[src/rtl/mem_arbiter.sv]
// Shares one word-addressed memory port between instruction and data requests; data first, then fetch.
// Stall is held while the port is busy and drops with the result registered; requests wait on mem_req_ready.
module mem_arbiter #(
    parameter int ADDR_W = 30
) (
    input  logic              clk,
    input  logic              reset,
    input  logic              icache_re,
    input  logic [31:0]       icache_addr,
    output logic [31:0]       icache_dout,
    input  logic              dcache_re,
    input  logic [3:0]        dcache_we,
    input  logic [31:0]       dcache_addr,
    input  logic [31:0]       dcache_din,
    output logic [31:0]       dcache_dout,
    output logic              stall,
    output logic              mem_req_valid,
    input  logic              mem_req_ready,
    output logic              mem_req_rw,
    output logic [ADDR_W-1:0] mem_req_addr,
    output logic [31:0]       mem_req_data,
    output logic [3:0]        mem_req_mask,
    input  logic              mem_resp_valid,
    input  logic [31:0]       mem_resp_data
);

    typedef enum logic [2:0] {
        S_IDLE,
        S_D_REQ,
        S_D_WAIT,
        S_I_REQ,
        S_I_WAIT
    } state_t;

    state_t              r_state;
    state_t              w_next_state;
    logic                r_stall;
    logic [31:0]         r_icache_dout;
    logic [31:0]         r_dcache_dout;
    logic [3:0]          r_dwe;
    logic                r_dwr;
    logic [ADDR_W-1:0]   r_daddr;
    logic [31:0]         r_ddin;
    logic                r_imiss;
    logic [ADDR_W-1:0]   r_iaddr;
    logic                r_buf_vld;
    logic [ADDR_W-1:0]   r_buf_tag;
    logic [31:0]         r_buf_dat;

    logic [ADDR_W-1:0]   w_ifetch_addr;
    logic                w_dwr_in;
    logic                w_ihit;
    logic                w_imiss_in;
    logic                w_dacc_in;
    logic                w_sample;
    logic                w_unused_bits;

    assign w_ifetch_addr = icache_addr[ADDR_W+1:2];
    assign w_dwr_in      = |dcache_we;
    assign w_ihit        = icache_re && r_buf_vld && (r_buf_tag == w_ifetch_addr);
    assign w_imiss_in    = icache_re && !w_ihit;
    assign w_dacc_in     = w_dwr_in || dcache_re;
    assign w_sample      = (r_state == S_IDLE) && !r_stall;
    assign w_unused_bits = ^{icache_addr[1:0], dcache_addr[31:ADDR_W]};

    always_ff @(posedge clk or negedge reset) begin
        if (!reset) begin
            r_state <= S_IDLE;
        end else begin
            r_state <= w_next_state;
        end
    end

    always_comb begin
        w_next_state = r_state;
        case (r_state)
            S_IDLE: begin
                if (w_sample) begin
                    if (w_dacc_in) begin
                        w_next_state = S_D_REQ;
                    end else if (w_imiss_in) begin
                        w_next_state = S_I_REQ;
                    end
                end
            end
            S_D_REQ: begin
                if (mem_req_ready) begin
                    if (!r_dwr) begin
                        w_next_state = S_D_WAIT;
                    end else if (r_imiss) begin
                        w_next_state = S_I_REQ;
                    end else begin
                        w_next_state = S_IDLE;
                    end
                end
            end
            S_D_WAIT: begin
                if (mem_resp_valid) begin
                    w_next_state = r_imiss ? S_I_REQ : S_IDLE;
                end
            end
            S_I_REQ: begin
                if (mem_req_ready) begin
                    w_next_state = S_I_WAIT;
                end
            end
            S_I_WAIT: begin
                if (mem_resp_valid) begin
                    w_next_state = S_IDLE;
                end
            end
            default: w_next_state = S_IDLE;
        endcase
    end

    // Request fields read as zero whenever no request is presented.
    assign mem_req_valid = (r_state == S_D_REQ) || (r_state == S_I_REQ);
    assign mem_req_rw    = (r_state == S_D_REQ) && r_dwr;
    assign mem_req_addr  = (r_state == S_D_REQ) ? r_daddr :
                           (r_state == S_I_REQ) ? r_iaddr : '0;
    assign mem_req_data  = (r_state == S_D_REQ) ? r_ddin : 32'h0;
    assign mem_req_mask  = mem_req_rw ? r_dwe : (mem_req_valid ? 4'hF : 4'h0);

    always_ff @(posedge clk or negedge reset) begin
        if (!reset) begin
            r_stall       <= 1'b0;
            r_icache_dout <= 32'h0;
            r_dcache_dout <= 32'h0;
            r_dwe         <= 4'h0;
            r_dwr         <= 1'b0;
            r_daddr       <= '0;
            r_ddin        <= 32'h0;
            r_imiss       <= 1'b0;
            r_iaddr       <= '0;
            r_buf_vld     <= 1'b0;
            r_buf_tag     <= '0;
            r_buf_dat     <= 32'h0;
        end else begin
            r_stall <= (w_next_state != S_IDLE);
            if (w_sample) begin
                r_dwe   <= dcache_we;
                r_dwr   <= w_dwr_in;
                r_daddr <= dcache_addr[ADDR_W-1:0];
                r_ddin  <= dcache_din;
                r_imiss <= w_imiss_in;
                r_iaddr <= w_ifetch_addr;
                if (w_ihit) begin
                    r_icache_dout <= r_buf_dat;
                end
            end
            // A store to the buffered word makes the buffered copy stale.
            if ((r_state == S_D_REQ) && mem_req_ready && r_dwr && (r_daddr == r_buf_tag)) begin
                r_buf_vld <= 1'b0;
            end
            if ((r_state == S_D_WAIT) && mem_resp_valid) begin
                r_dcache_dout <= mem_resp_data;
            end
            if ((r_state == S_I_WAIT) && mem_resp_valid) begin
                r_icache_dout <= mem_resp_data;
                r_buf_dat     <= mem_resp_data;
                r_buf_tag     <= r_iaddr;
                r_buf_vld     <= 1'b1;
            end
        end
    end

    assign icache_dout = r_icache_dout;
    assign dcache_dout = r_dcache_dout;
    assign stall       = r_stall;

endmodule

[config.mk]
export PLATFORM = ihp-sg13g2
export DESIGN_NAME = mem_arbiter
export DESIGN_NICKNAME = d
export VERILOG_FILES = /design/src/rtl/mem_arbiter.sv
export SDC_FILE = /design/constraint.sdc
export NUM_CORES = 1
export LEC_CHECK = 0
export BUFFER_PORTS_ARGS = -buffer_cell sg13g2_buf_2
export CAP_MARGIN = 20
export CORE_MARGIN = 20
export CORE_UTILIZATION = 40
export CTS_CLUSTER_SIZE = 7
export DETAILED_ROUTE_END_ITERATION = 16
export HOLD_SLACK_MARGIN = 0.05
export RECOVER_POWER = 100
export SLEW_MARGIN = 0
export SYNTH_ARGS = -nofsm -noshare
export SYNTH_HDL_FRONTEND = slang
export SYNTH_SLANG_ARGS = --single-unit
[constraint.sdc]
create_clock -name clk -period 1.7 [get_ports clk]
set_clock_uncertainty 0.2 [all_clocks]
set_input_delay 0.255 -clock clk [delete_from_list [all_inputs] [get_ports clk]]
set_output_delay 0.255 -clock clk [all_outputs]
set_load 0.01 [all_outputs]
Word level (Yosys, flattened, before mapping)
Cells that the tools add are included.

word-level totals
  bits in registers = 229
  input port bits = 138
  logic and storage cells = 60
  output and inout bits = 133

cells by class
  mux-type cells = 20
  eq/ne operators = 6
  reductions and logical operators = 21

operators with widths
  operator                                       count
  two-way mux 32 bit                             4
  == test 30 bit                                 2
  two-way mux 30 bit                             2
  two-way mux 3 bit                              7
  case mux 3 bit (5 select lines)                1
  logical AND 1 bit                              10
  two-way mux 4 bit                              2
  == test 3 x 2 -> 1 bit, second input constant  2
  nonzero test 2 bit                             3
  two-way mux 2 bit                              2
  OR reduction 4 bit                             1
  == test 3 x 1 -> 1 bit, second input constant  1
  == test 3 bit, second input constant           1
  zero test 3 bit                                1
  nonzero test 3 bit                             1
  zero test 1 bit                                2
  logical OR 1 bit                               2
  two-way mux 1 bit                              2
  AND reduction 2 bit                            1

Logic depth before layout (Yosys ltp)
Gate-level depths: netlist (run 1).

  depth in word-level cells = 9
  depth in mapped cells = 9
  depth with buffers taken out = 6

Least setup slack after synthesis (run 1)
No wires, ideal clock.

  path type = input to register
  start point = in icache_addr[24]
  end point = reg r_icache_dout[17], in the netlist icache_dout[17]
  library setup time = 0.122 ns
  arrival = 1.140 ns
  data required time = 1.378 ns
  cell stages on the path = 6
  path slack = 0.238 ns
  path through = xnor2_1 nand4_1 nor4_2 buf_8 nand4_1 nand4_1

between the ends
  cells in the longest elaborated chain, start to end = 4

ends and longest elaborated chain
  what                                  RTL line  source
  start, declared                       9         input logic [31:0] icache_addr,
  == test 30 bit                        60        assign w_ihit = icache_re && r_buf_vld && (r_buf_tag == w_ifetch_addr);
  logical AND 1 bit                     60
  nonzero test 2 bit (no source line)   -
  AND reduction 2 bit (no source line)  -
  end signal, assigned                  148       r_icache_dout <= r_buf_dat;
  end signal, assigned                  159       r_icache_dout <= mem_resp_data;
  end, declared                         38        logic [31:0] r_icache_dout;

Every way passes these cells.
A chain may end at the register's enable or synchronous reset.

Final worst setup path (run 1)
  start point = in icache_addr[21]
  end point = reg r_icache_dout[0], in the netlist icache_dout[0]

The elaborated chain is that of the path after synthesis.

==> results of run 1 <==
[sequential cells by signal (all words and copies together), names as in the netlist, 3 cells and up]
| name | count |
|---|---|
| dcache_dout | 32 |
| icache_dout | 32 |
| r_buf_dat | 32 |
| r_ddin | 32 |
| r_buf_tag | 30 |
| r_daddr | 30 |
| r_iaddr | 30 |
| r_dwe | 4 |
| r_state | 3 |
[per-stage QoR]
stage          utilization, %  instances  hold WS (ns)  setup WS (ns)
6_report                 56.0       1487         0.110         0.0234
5_1_grt                  56.0       1487         0.119        -0.0392
4_1_cts                  56.3       1482        0.0984        0.00223
3_5_place_dp             47.4       1294        0.0969        -0.0771
3_3_place_gp             47.4       1294        0.0936        -0.0704
2_1_floorplan               -        934        0.0727          0.238
[cells in the final DEF, fill, tap and decap left out, types with 30 or more instances in the layout]
| cell | instances |
|---|---|
| o21ai_1 | 37 |
| and2_1 | 65 |
| nand3_1 | 37 |
| nand2b_1 | 35 |
| nand4_1 | 75 |
| dfrbpq_1 | 223 |
| buf_2 | 202 |
| a21oi_1 | 30 |
| mux2_1 | 184 |
| xnor2_1 | 45 |
| dlygate4sd3_1 | 133 |
| nand2_1 | 66 |
| buf_16 | 42 |
| buf_1 | 206 |
[layer usage]
metal	track usage, %	up-vias	share of wire (%)
Metal1	-	4583	-
Metal2	21.9	4298	52
Metal3	14.7	127	46
Metal4	0.181	0	1.7
Metal5	0	-	0
[area by class of cell]
type	count	area, sq um	share of cell area (%)
clock buffers	49	2030	7.39
clock inverters	1	7.26	0.0265
inverters	4	21.8	0.0794
multi-input cells	628	7900	28.8
flip-flops and latches	229	11200	41.0
repair buffers	576	6220	22.7
[cells in the mapped netlist, types with 6 or more instances]
cell type | number | area share [%]
buf_2 | 19 | 0.86
mux2_2 | 6 | 0.60
a21oi_1 | 32 | 1.5
xnor2_1 | 45 | 3.3
buf_1 | 28 | 1.0
nand3_1 | 37 | 1.7
buf_4 | 10 | 0.73
nand2_1 | 66 | 2.4
dfrbpq_1 | 229 | 56
nor4_1 | 7 | 0.38
buf_8 | 14 | 1.7
nand2b_1 | 35 | 1.6
and2_1 | 65 | 2.9
xor2_1 | 15 | 1.1
nand4_1 | 75 | 4.1
o21ai_1 | 37 | 1.7
mux2_1 | 184 | 17
[critical path: stages]
cell	delay, ns
dlygate4sd3_1	0.36
buf_2	0.09
xor2_1	0.11
nor4_2	0.16
nand4_1	0.14
buf_4	0.15
buf_2	0.14
o21ai_1	0.12
nand4_1	0.12
[how the worst max path moves through the flow]
stage	slack (ns)	start	endpoint	cells after the start
after detailed placement	-0.08	icache_addr[13]	icache_dout[10]	9
after floorplan	0.24	icache_addr[24]	icache_dout[17]	6
after CTS	0.002	r_buf_tag[11]	icache_dout[10]	8
final	0.02	icache_addr[21]	icache_dout[0]	9
after global routing	-0.04	r_buf_tag[0]	icache_dout[15]	7
after global placement	-0.07	icache_addr[13]	icache_dout[9]	9
[power groups by stage]
stage	Sequential (mW)	Combinational, mW	Clock (mW)
6_report	11.3	6.25	5.51
5_1_grt	11.5	6.82	5.76
4_1_cts	11.3	6.34	5.56
3_5_place_dp	11.3	5.97	0
3_3_place_gp	11.3	5.92	0
2_1_floorplan	11.1	3.87	0
[cells by family (layout without fill, tap and decap cells)]
| logic type | count (synthesis) | after routing |
|---|---|---|
| AOI/OAI and AO/OA | 75 | 75 |
| xor gates and xnor gates | 60 | 60 |
| buffers and inverters | 77 | 630 |
| DFF | 229 | 229 |
| muxes | 190 | 190 |
| and+or+nand+nor | 303 | 303 |
[what timing repair did]
item	CTS	global route
pin swaps	2	38
setup buffers	5	5
hold buffers	133	0
setup endpoints to repair	67	78
gates resized for setup	24	20
hold endpoints to repair	199	0
==> results.md, run 1 <==
* DP Area at 23200 sq um
* Root buffer cell: buf_8
* Hold wc startpoint: r_buf_vld
* Startpoint types: input pin
* Sw power at 5.46 mW
* First DRT Iteration DRCs at 438
* Hold Path Sink: r_buf_vld
* Max-Cap Viols at 0
* Net count, final at 1619
* Setup TNS at 0 ns
* Reg2reg end: icache_dout[5]
* Port buffer count at 266
* GRT Total Usage at 9.00%
* Final Cell Area at 27400 sq um
* Power per standard cell area at 840 nW/um^2
* Crit-path max FO at 8
* CORE AREA at 48900 sq um
* Unrepaired setup endpoints after global routing: yes
* CTS Buffer Depth at 3
* Hold path cells at 1
* Total power at 23.0 mW
* Xor/xnor share of the synthesized area at 4.35%
* Mean Syn Cell Area at 21.4 sq um
* DRC at 0
* CTS tree: done
* Largest family of logic cells by synthesized area: multiplexers
* Setup violations, final at 0
* Metal3 wire len at 22300 um
* Total die area at 69500 sq um
* Row count at 58
* Vias in the first global route at 9642
* P&R area growth vs syn at 37.0%
* Reg power frac at 48.9%
* Minimum clock period at 1.68 ns
* # fillers at 2522
* Compound-Gate Fraction of Synth Area at 3.52%
* Routability cong. at 0.550
* Initial Util at 40.9%
* Clock latency on the worst-skew pair at 0.30 ns
* Required @ worst endpoint at 1.67 ns
* Final Max Tran Viols at 0
* Total Routed Length at 48500 um
* Status: complete, no violations
* Post-Syn Instances at 934
* Post-Syn Area at 20000 sq um
* Clk slew on worst S/H paths at 0.02 ns
* Die height at 264 um
* Detail Placement HPWL at 36600 um
* DRT Metal2 WL at 25400 um
* I/O pins at 271
* Routed wl Metal4 at 819 um
* Switching share of total power at 23.7%
* Diodes inserted at 0
* Leak Pwr at 1590 nW
* Post-synthesis mux area share at 17.3%
* Warnings, synthesis at 1
* Flip-flop and latch count after synthesis at 229
* Syn nets at 1072
* Die Width at 264 um
* Crit end category: flip-flop
* Clock share of power at 23.9%
* Hold Path Class: flip-flop to flip-flop
* VDD IR max at 9920 uV
* Worst Path Arrival at 1.65 ns
* Achievable Freq at 0.596 GHz
* Unique masters post-synth at 34
* Post-synthesis sequential area ratio at 56.1%
* Gr ovfl total at 0
* First-pass GRT wire length at 72200 um
* Vias at 9008
* Tap cells at 0
* Crit Path Category: input pin to flip-flop
* Max-fanout violation count at 0
* First drt pass iteration count at 4
* Final Cycle Share at 98.6%
* Initial antenna violation count at 0
* Reg2Reg Depth at 7
* Sink Count at 229
* FF-to-FF setup slack at 0.08 ns
* Final Hold Fails at 0
* Post-synthesis simple-gate area fraction at 14.1%
* Total CTS buffers at 42
* Slew margin rel. at 89.0%
* Measured slew at the worst slew-check pin at 0.277 ns
* Via density at 6.06
* Worst r2r src: r_buf_tag[23]
* Largest net degree at the start of global routing at 9
* Antenna viol nets, final at 0
* Main synth FF type: dfrbpq_1
* H-tree Lvls at 3
* Wirelength per Cell at 32.6 um
* Int Pwr at 17.6 mW
* Share of cells above drive strength 1 at 20.8%
* Comb power frac at 27.1%
No activity file was read; power rests on OpenSTA's default activity.
==> inputs of run 2 (changes only) <==
Clock period 1.7 ns to 2 ns, I/O delays scaled along.
==> run 2 against run 1 <==
Compared with the run above:
- sequential power down 15%
- critical path type unchanged
- largest cell class unchanged
- core utilization shrank 1.4 points
- setup slack better by 0.045 ns
- worst hold slack worse by 0.031 ns
- combinational power shrank 20%
==> results.md, run 2 (same netlist as run 1, synthesis figures left out) <==
* Port buffer count at 266
* Final Cell Area at 26700 sq um
* Leak Pwr at 1620 nW
* Root buffer cell: buf_8
* Non-filler cells, final at 1470
* Final Hold Fails at 0
* Share of cells above drive strength 1 at 15.4%
* Max-Cap Viols at 0
* Post-Route Utilization at 54.6%
* Measured slew at the worst slew-check pin at 0.337 ns
* VDD IR max at 8490 uV
* Int Pwr at 14.7 mW
* Worst Hold Slack at 0.0787 ns
* P&R area growth vs syn at 33.6%
* Clock latency on the worst-skew pair at 0.30 ns
* Startpoint types: input pin
* Setup violations, final at 0
* Comb power frac at 25.9%
* Worst Path Arrival at 1.91 ns
* Largest net degree at the start of global routing at 9
* Sink Count at 229
* Status: complete, no violations
* Achievable Freq at 0.518 GHz
* Hold Path Class: input pin to flip-flop
* Final WS setup at 0.0680 ns
* Total die area at 69500 sq um
* Initial antenna violation count at 0
* Worst r2r src: r_state[0]
* Commonest non-fill, non-tap cells in the layout: 265 x buf_1, 228 x dfrbpq_1, 184 x mux2_1, 159 x buf_2, 130 x dlygate4sd3_1
* Vias in the first global route at 9533
* Net count, final at 1602
* Total CTS buffers at 42
* First drt pass iteration count at 5
* DP Area at 22900 sq um
* CTS Buffer Depth at 3
* Detail Placement HPWL at 36600 um
* Crit-path max FO at 8
* Clk slew on worst S/H paths at 0.03 ns
* Die height at 264 um
* DRC at 0
* Reg2reg end: r_ddin[0]
* Setup TNS at 0 ns
* Gr ovfl total at 0
* FF-to-FF setup slack at 0.22 ns
* Diodes inserted at 0
* H-tree Lvls at 3
* Worst slack at placement at 0.0811 ns
* Power per standard cell area at 720 nW/um^2
* Placed Cells at 1287
* GRT Total Usage at 8.96%
* Switching share of total power at 23.8%
* Initial Util at 40.9%
* Slew margin rel. at 86.6%
* Commonest non-fill, non-tap cell in the layout: buf_1
* CTS tree: done
* Via density at 6.10
* Crit end category: flip-flop
* Required @ worst endpoint at 1.98 ns
* Antenna viol nets, final at 0
* Hold path cells at 3
* Metal3 wire len at 22600 um
* Total power at 19.2 mW
* Vias at 8964
* Max-fanout violation count at 0
* Unrepaired setup endpoints after global routing: no
* DRT Metal2 WL at 25100 um
* # fillers at 2553
* Reg2Reg Depth at 6
* Tap cells at 0
* CORE AREA at 48900 sq um
* Wirelength per Cell at 33.2 um
* Crit Path Category: input pin to flip-flop
* Minimum clock period at 1.93 ns
* First-pass GRT wire length at 71200 um
* Total Routed Length at 48800 um
* Hold wc startpoint: mem_req_ready
* I/O pins at 271
* Sw power at 4.57 mW
* Reg power frac at 49.7%
* Clock share of power at 24.4%
* Die Width at 264 um
* Final Cycle Share at 96.6%
* Routability cong. at 0.549
* First DRT Iteration DRCs at 401
* Row count at 58
* Hold Path Sink: r_state[2]
* Routed wl Metal4 at 1090 um
* Final Max Tran Viols at 0
## run 2: cell types whose count changed in the layout (fill, tap and decap cells not counted), sizes merged
cell	before	now
buf	492	478
dlygate4sd3	133	130
## run 2: how the worst max path moves through the flow
stage / start / endpoint / slack (ns) / depth (start not counted)
finish: icache_addr[26] / icache_dout[15] / 0.07 / 10
CTS: icache_addr[12] / icache_dout[27] / 0.02 / 9
detailed placement: icache_addr[31] / icache_dout[27] / 0.08 / 8
global route: icache_addr[24] / icache_dout[14] / 0.003 / 9
floorplan: icache_addr[24] / icache_dout[17] / 0.49 / 6
global placement: icache_addr[31] / icache_dout[22] / 0.12 / 8
## run 2: power by group through the flow
stage,sequential (mW),combinational [mW],clock [mW]
floorplan,9.43,3.29,0
global placement,9.58,4.97,0
detailed placement,9.62,5.01,0
CTS,9.58,5.22,4.73
global route,9.73,5.47,4.89
finish,9.57,4.99,4.69
## run 2: critical path, cell delays in order
cell	delay (ns)
dlygate4sd3_1	0.36
buf_2	0.09
xnor2_1	0.10
nand4_1	0.13
buf_2	0.11
nor4_2	0.22
buf_8	0.15
buf_1	0.19
nand4_1	0.18
nand4_1	0.07
## run 2: cell type report
class,count,area [sq um],area share (%)
clock buffer,49,2030,7.58
inverter,4,21.8,0.0814
multi-input combinational,628,7870,29.4
sequential,229,11200,42.0
timing repair buffer,559,5590,20.9
clock inverter,1,7.26,0.0271
## run 2: what timing repair did
| item | in CTS | in global routing |
|---|---|---|
| endpoints found under the setup margin | 25 | 59 |
| gates resized for setup | 2 | 8 |
| pin swaps | 0 | 4 |
| hold buffers | 130 | 0 |
| hold endpoints to repair | 195 | 0 |
| setup buffers | 1 | 2 |
## run 2: routing by layer
layer	global-route usage, %	part of all wire, %	vias up
Metal5	0	0	-
Metal3	14.8	46	196
Metal2	21.5	51	4226
Metal4	0.194	2.2	0
Metal1	-	-	4542
==> inputs of run 3 (changes only) <==
==> constraint.sdc (replaced) <==
create_clock -name clk -period 2 [get_ports clk]
set_clock_uncertainty 0.2 [all_clocks]
set_input_delay 0.4 -clock clk [delete_from_list [all_inputs] [get_ports clk]]
set_output_delay 0.4 -clock clk [all_outputs]
set_load 0.01 [all_outputs]
==> run 3 against run 2 <==
Compared with the run above:
- final cell count shrank 8.4%
- combinational power shrank 3%
- design area decreased by 7.4%
- die area unchanged
- critical endpoint is now mem_req_addr[8]
- critical path depth decreased by 4
- via count down 7.0%
- critical path type is now flip-flop to output pin
- worst hold slack improved by 0.0073 ns
- clock power about the same
- global-route usage is 0.37 points lower
==> results.md, run 3 (same netlist as run 1, synthesis figures left out) <==
* Measured slew at the worst slew-check pin at 0.390 ns
* Commonest non-fill, non-tap cells in the layout: 260 x buf_1, 227 x dfrbpq_1, 184 x mux2_1, 163 x buf_2, 75 x nand4_1
* Wirelength per Cell at 34.1 um
* Worst Path Arrival at 1.25 ns
* Status: complete, no violations
* FF-to-FF setup slack at 0.21 ns
* P&R area growth vs syn at 23.7%
* Reg2Reg Depth at 6
* Clk slew on worst S/H paths at 0.02 ns
* Hold path cells at 2
* CTS tree: done
* Initial antenna violation count at 0
* Total CTS buffers at 42
* Hold Path Sink: r_daddr[12]
* Total die area at 69500 sq um
* Most Used Layer, Global Route: Metal2
* Die height at 264 um
* VDD IR max at 16400 uV
* Startpoint types: flip-flop
* Tap cells at 0
* Largest net degree at the start of global routing at 9
* Commonest non-fill, non-tap cell in the layout: buf_1
* Hold wc startpoint: dcache_addr[12]
* Sink Count at 229
* Setup TNS at 0 ns
* Via density at 6.20
* DRC at 0
* CTS Buffer Depth at 3
* Worst Hold Slack at 0.0860 ns
* Metal3 GRT Util at 14.6%
* Minimum clock period at 1.85 ns
* Final Hold Fails at 0
* Grt Metal2 use at 20.1%
* Gr ovfl total at 0
* Worst r2r src: r_buf_tag[10]
* Diodes inserted at 0
* Unrepaired setup endpoints after global routing: no
* CTS Hold Bufs at 0
* I/O pins at 271
* Required @ worst endpoint at 1.40 ns
* Final Cycle Share at 92.7%
* Antenna viol nets, final at 0
* Die Width at 264 um
* DP Area at 23000 sq um
* Detail Placement HPWL at 36600 um
* Max-fanout violation count at 0
* Final WS setup at 0.145 ns
* Final Max Tran Viols at 0
* Hold Path Class: input pin to flip-flop
* Metal4 Track Usage GR at 0.181%
* Post-Route Utilization at 50.6%
* Routability cong. at 0.549
* Share of cells above drive strength 1 at 17.6%
* Net count, final at 1478
* Setup violations, final at 0
* Leak Pwr at 1690 nW
* First-pass GRT wire length at 68600 um
* Crit Path Category: flip-flop to output pin
* GRT Total Usage at 8.59%
* Achievable Freq at 0.539 GHz
* First drt pass iteration count at 4
* Max-Cap Viols at 0
* Final Cell Area at 24800 sq um
* CORE AREA at 48900 sq um
* Slew margin rel. at 84.5%
* Vias at 8340
* Worst slack at placement at -0.0372 ns
* Row count at 58
* First DRT Iteration DRCs at 302
* Crit-path max FO at 8
* Vias in the first global route at 9080
* H-tree Lvls at 3
* Initial Util at 40.9%
* Port buffer count at 266
* Total Routed Length at 45900 um
* Root buffer cell: buf_8
* Reg2reg end: icache_dout[15]
* Clock latency on the worst-skew pair at 0.30 ns
* Power per standard cell area at 771 nW/um^2
* Crit end category: output pin
## run 3: power breakdown
part	switching [mW]	internal, mW	total, mW
clock	1.48	3.22	4.70
combinational	2.25	2.59	4.84
sequential	0.786	8.77	9.55
## run 3: per-stage QoR
stage	total power, mW	std cells
finish	19.1	1346
detailed placement	14.7	1291
global route	20.0	1346
CTS	19.5	1346
global placement	14.6	1291
floorplan	12.7	934
## run 3: cell type report
| type | count | area, sq um |
|---|---|---|
| Fill cell | 2751 | 24200 |
| Sequential cell | 229 | 11200 |
| Multi-Input combinational cell | 628 | 7860 |
| Timing Repair Buffer | 435 | 3610 |
| Clock buffer | 49 | 2030 |
| Inverter | 4 | 21.8 |
| Clock inverter | 1 | 7.26 |
## run 3: metal layers
layer   wire (um)  part of all wire, %
Metal2      23100                   50
Metal3      21900                   48
Metal4        951                  2.1
Metal5          1               0.0022
## run 3: how the worst max path moves through the flow
stage	start	to
after floorplan	icache_addr[24]	icache_dout[17]
after global placement	icache_addr[12]	icache_dout[20]
after detailed placement	icache_addr[12]	icache_dout[15]
after CTS	r_state[1]	mem_req_addr[0]
after global routing	r_state[2]	mem_req_mask[2]
final	r_state[1]	mem_req_addr[8]
## run 3: worst max-delay path: stages (launching register included)
cell and delay, ns:
dfrbpq_2 0.23, buf_4 0.13, buf_2 0.13, buf_1 0.14, nand2_1 0.06, a21oi_1 0.11
buf_1 0.15
## run 3: repair_timing
item,CTS,global route
endpoints found under the setup margin,55,53
pin swaps,1,0
gates resized for setup,4,12
setup buffers,5,0
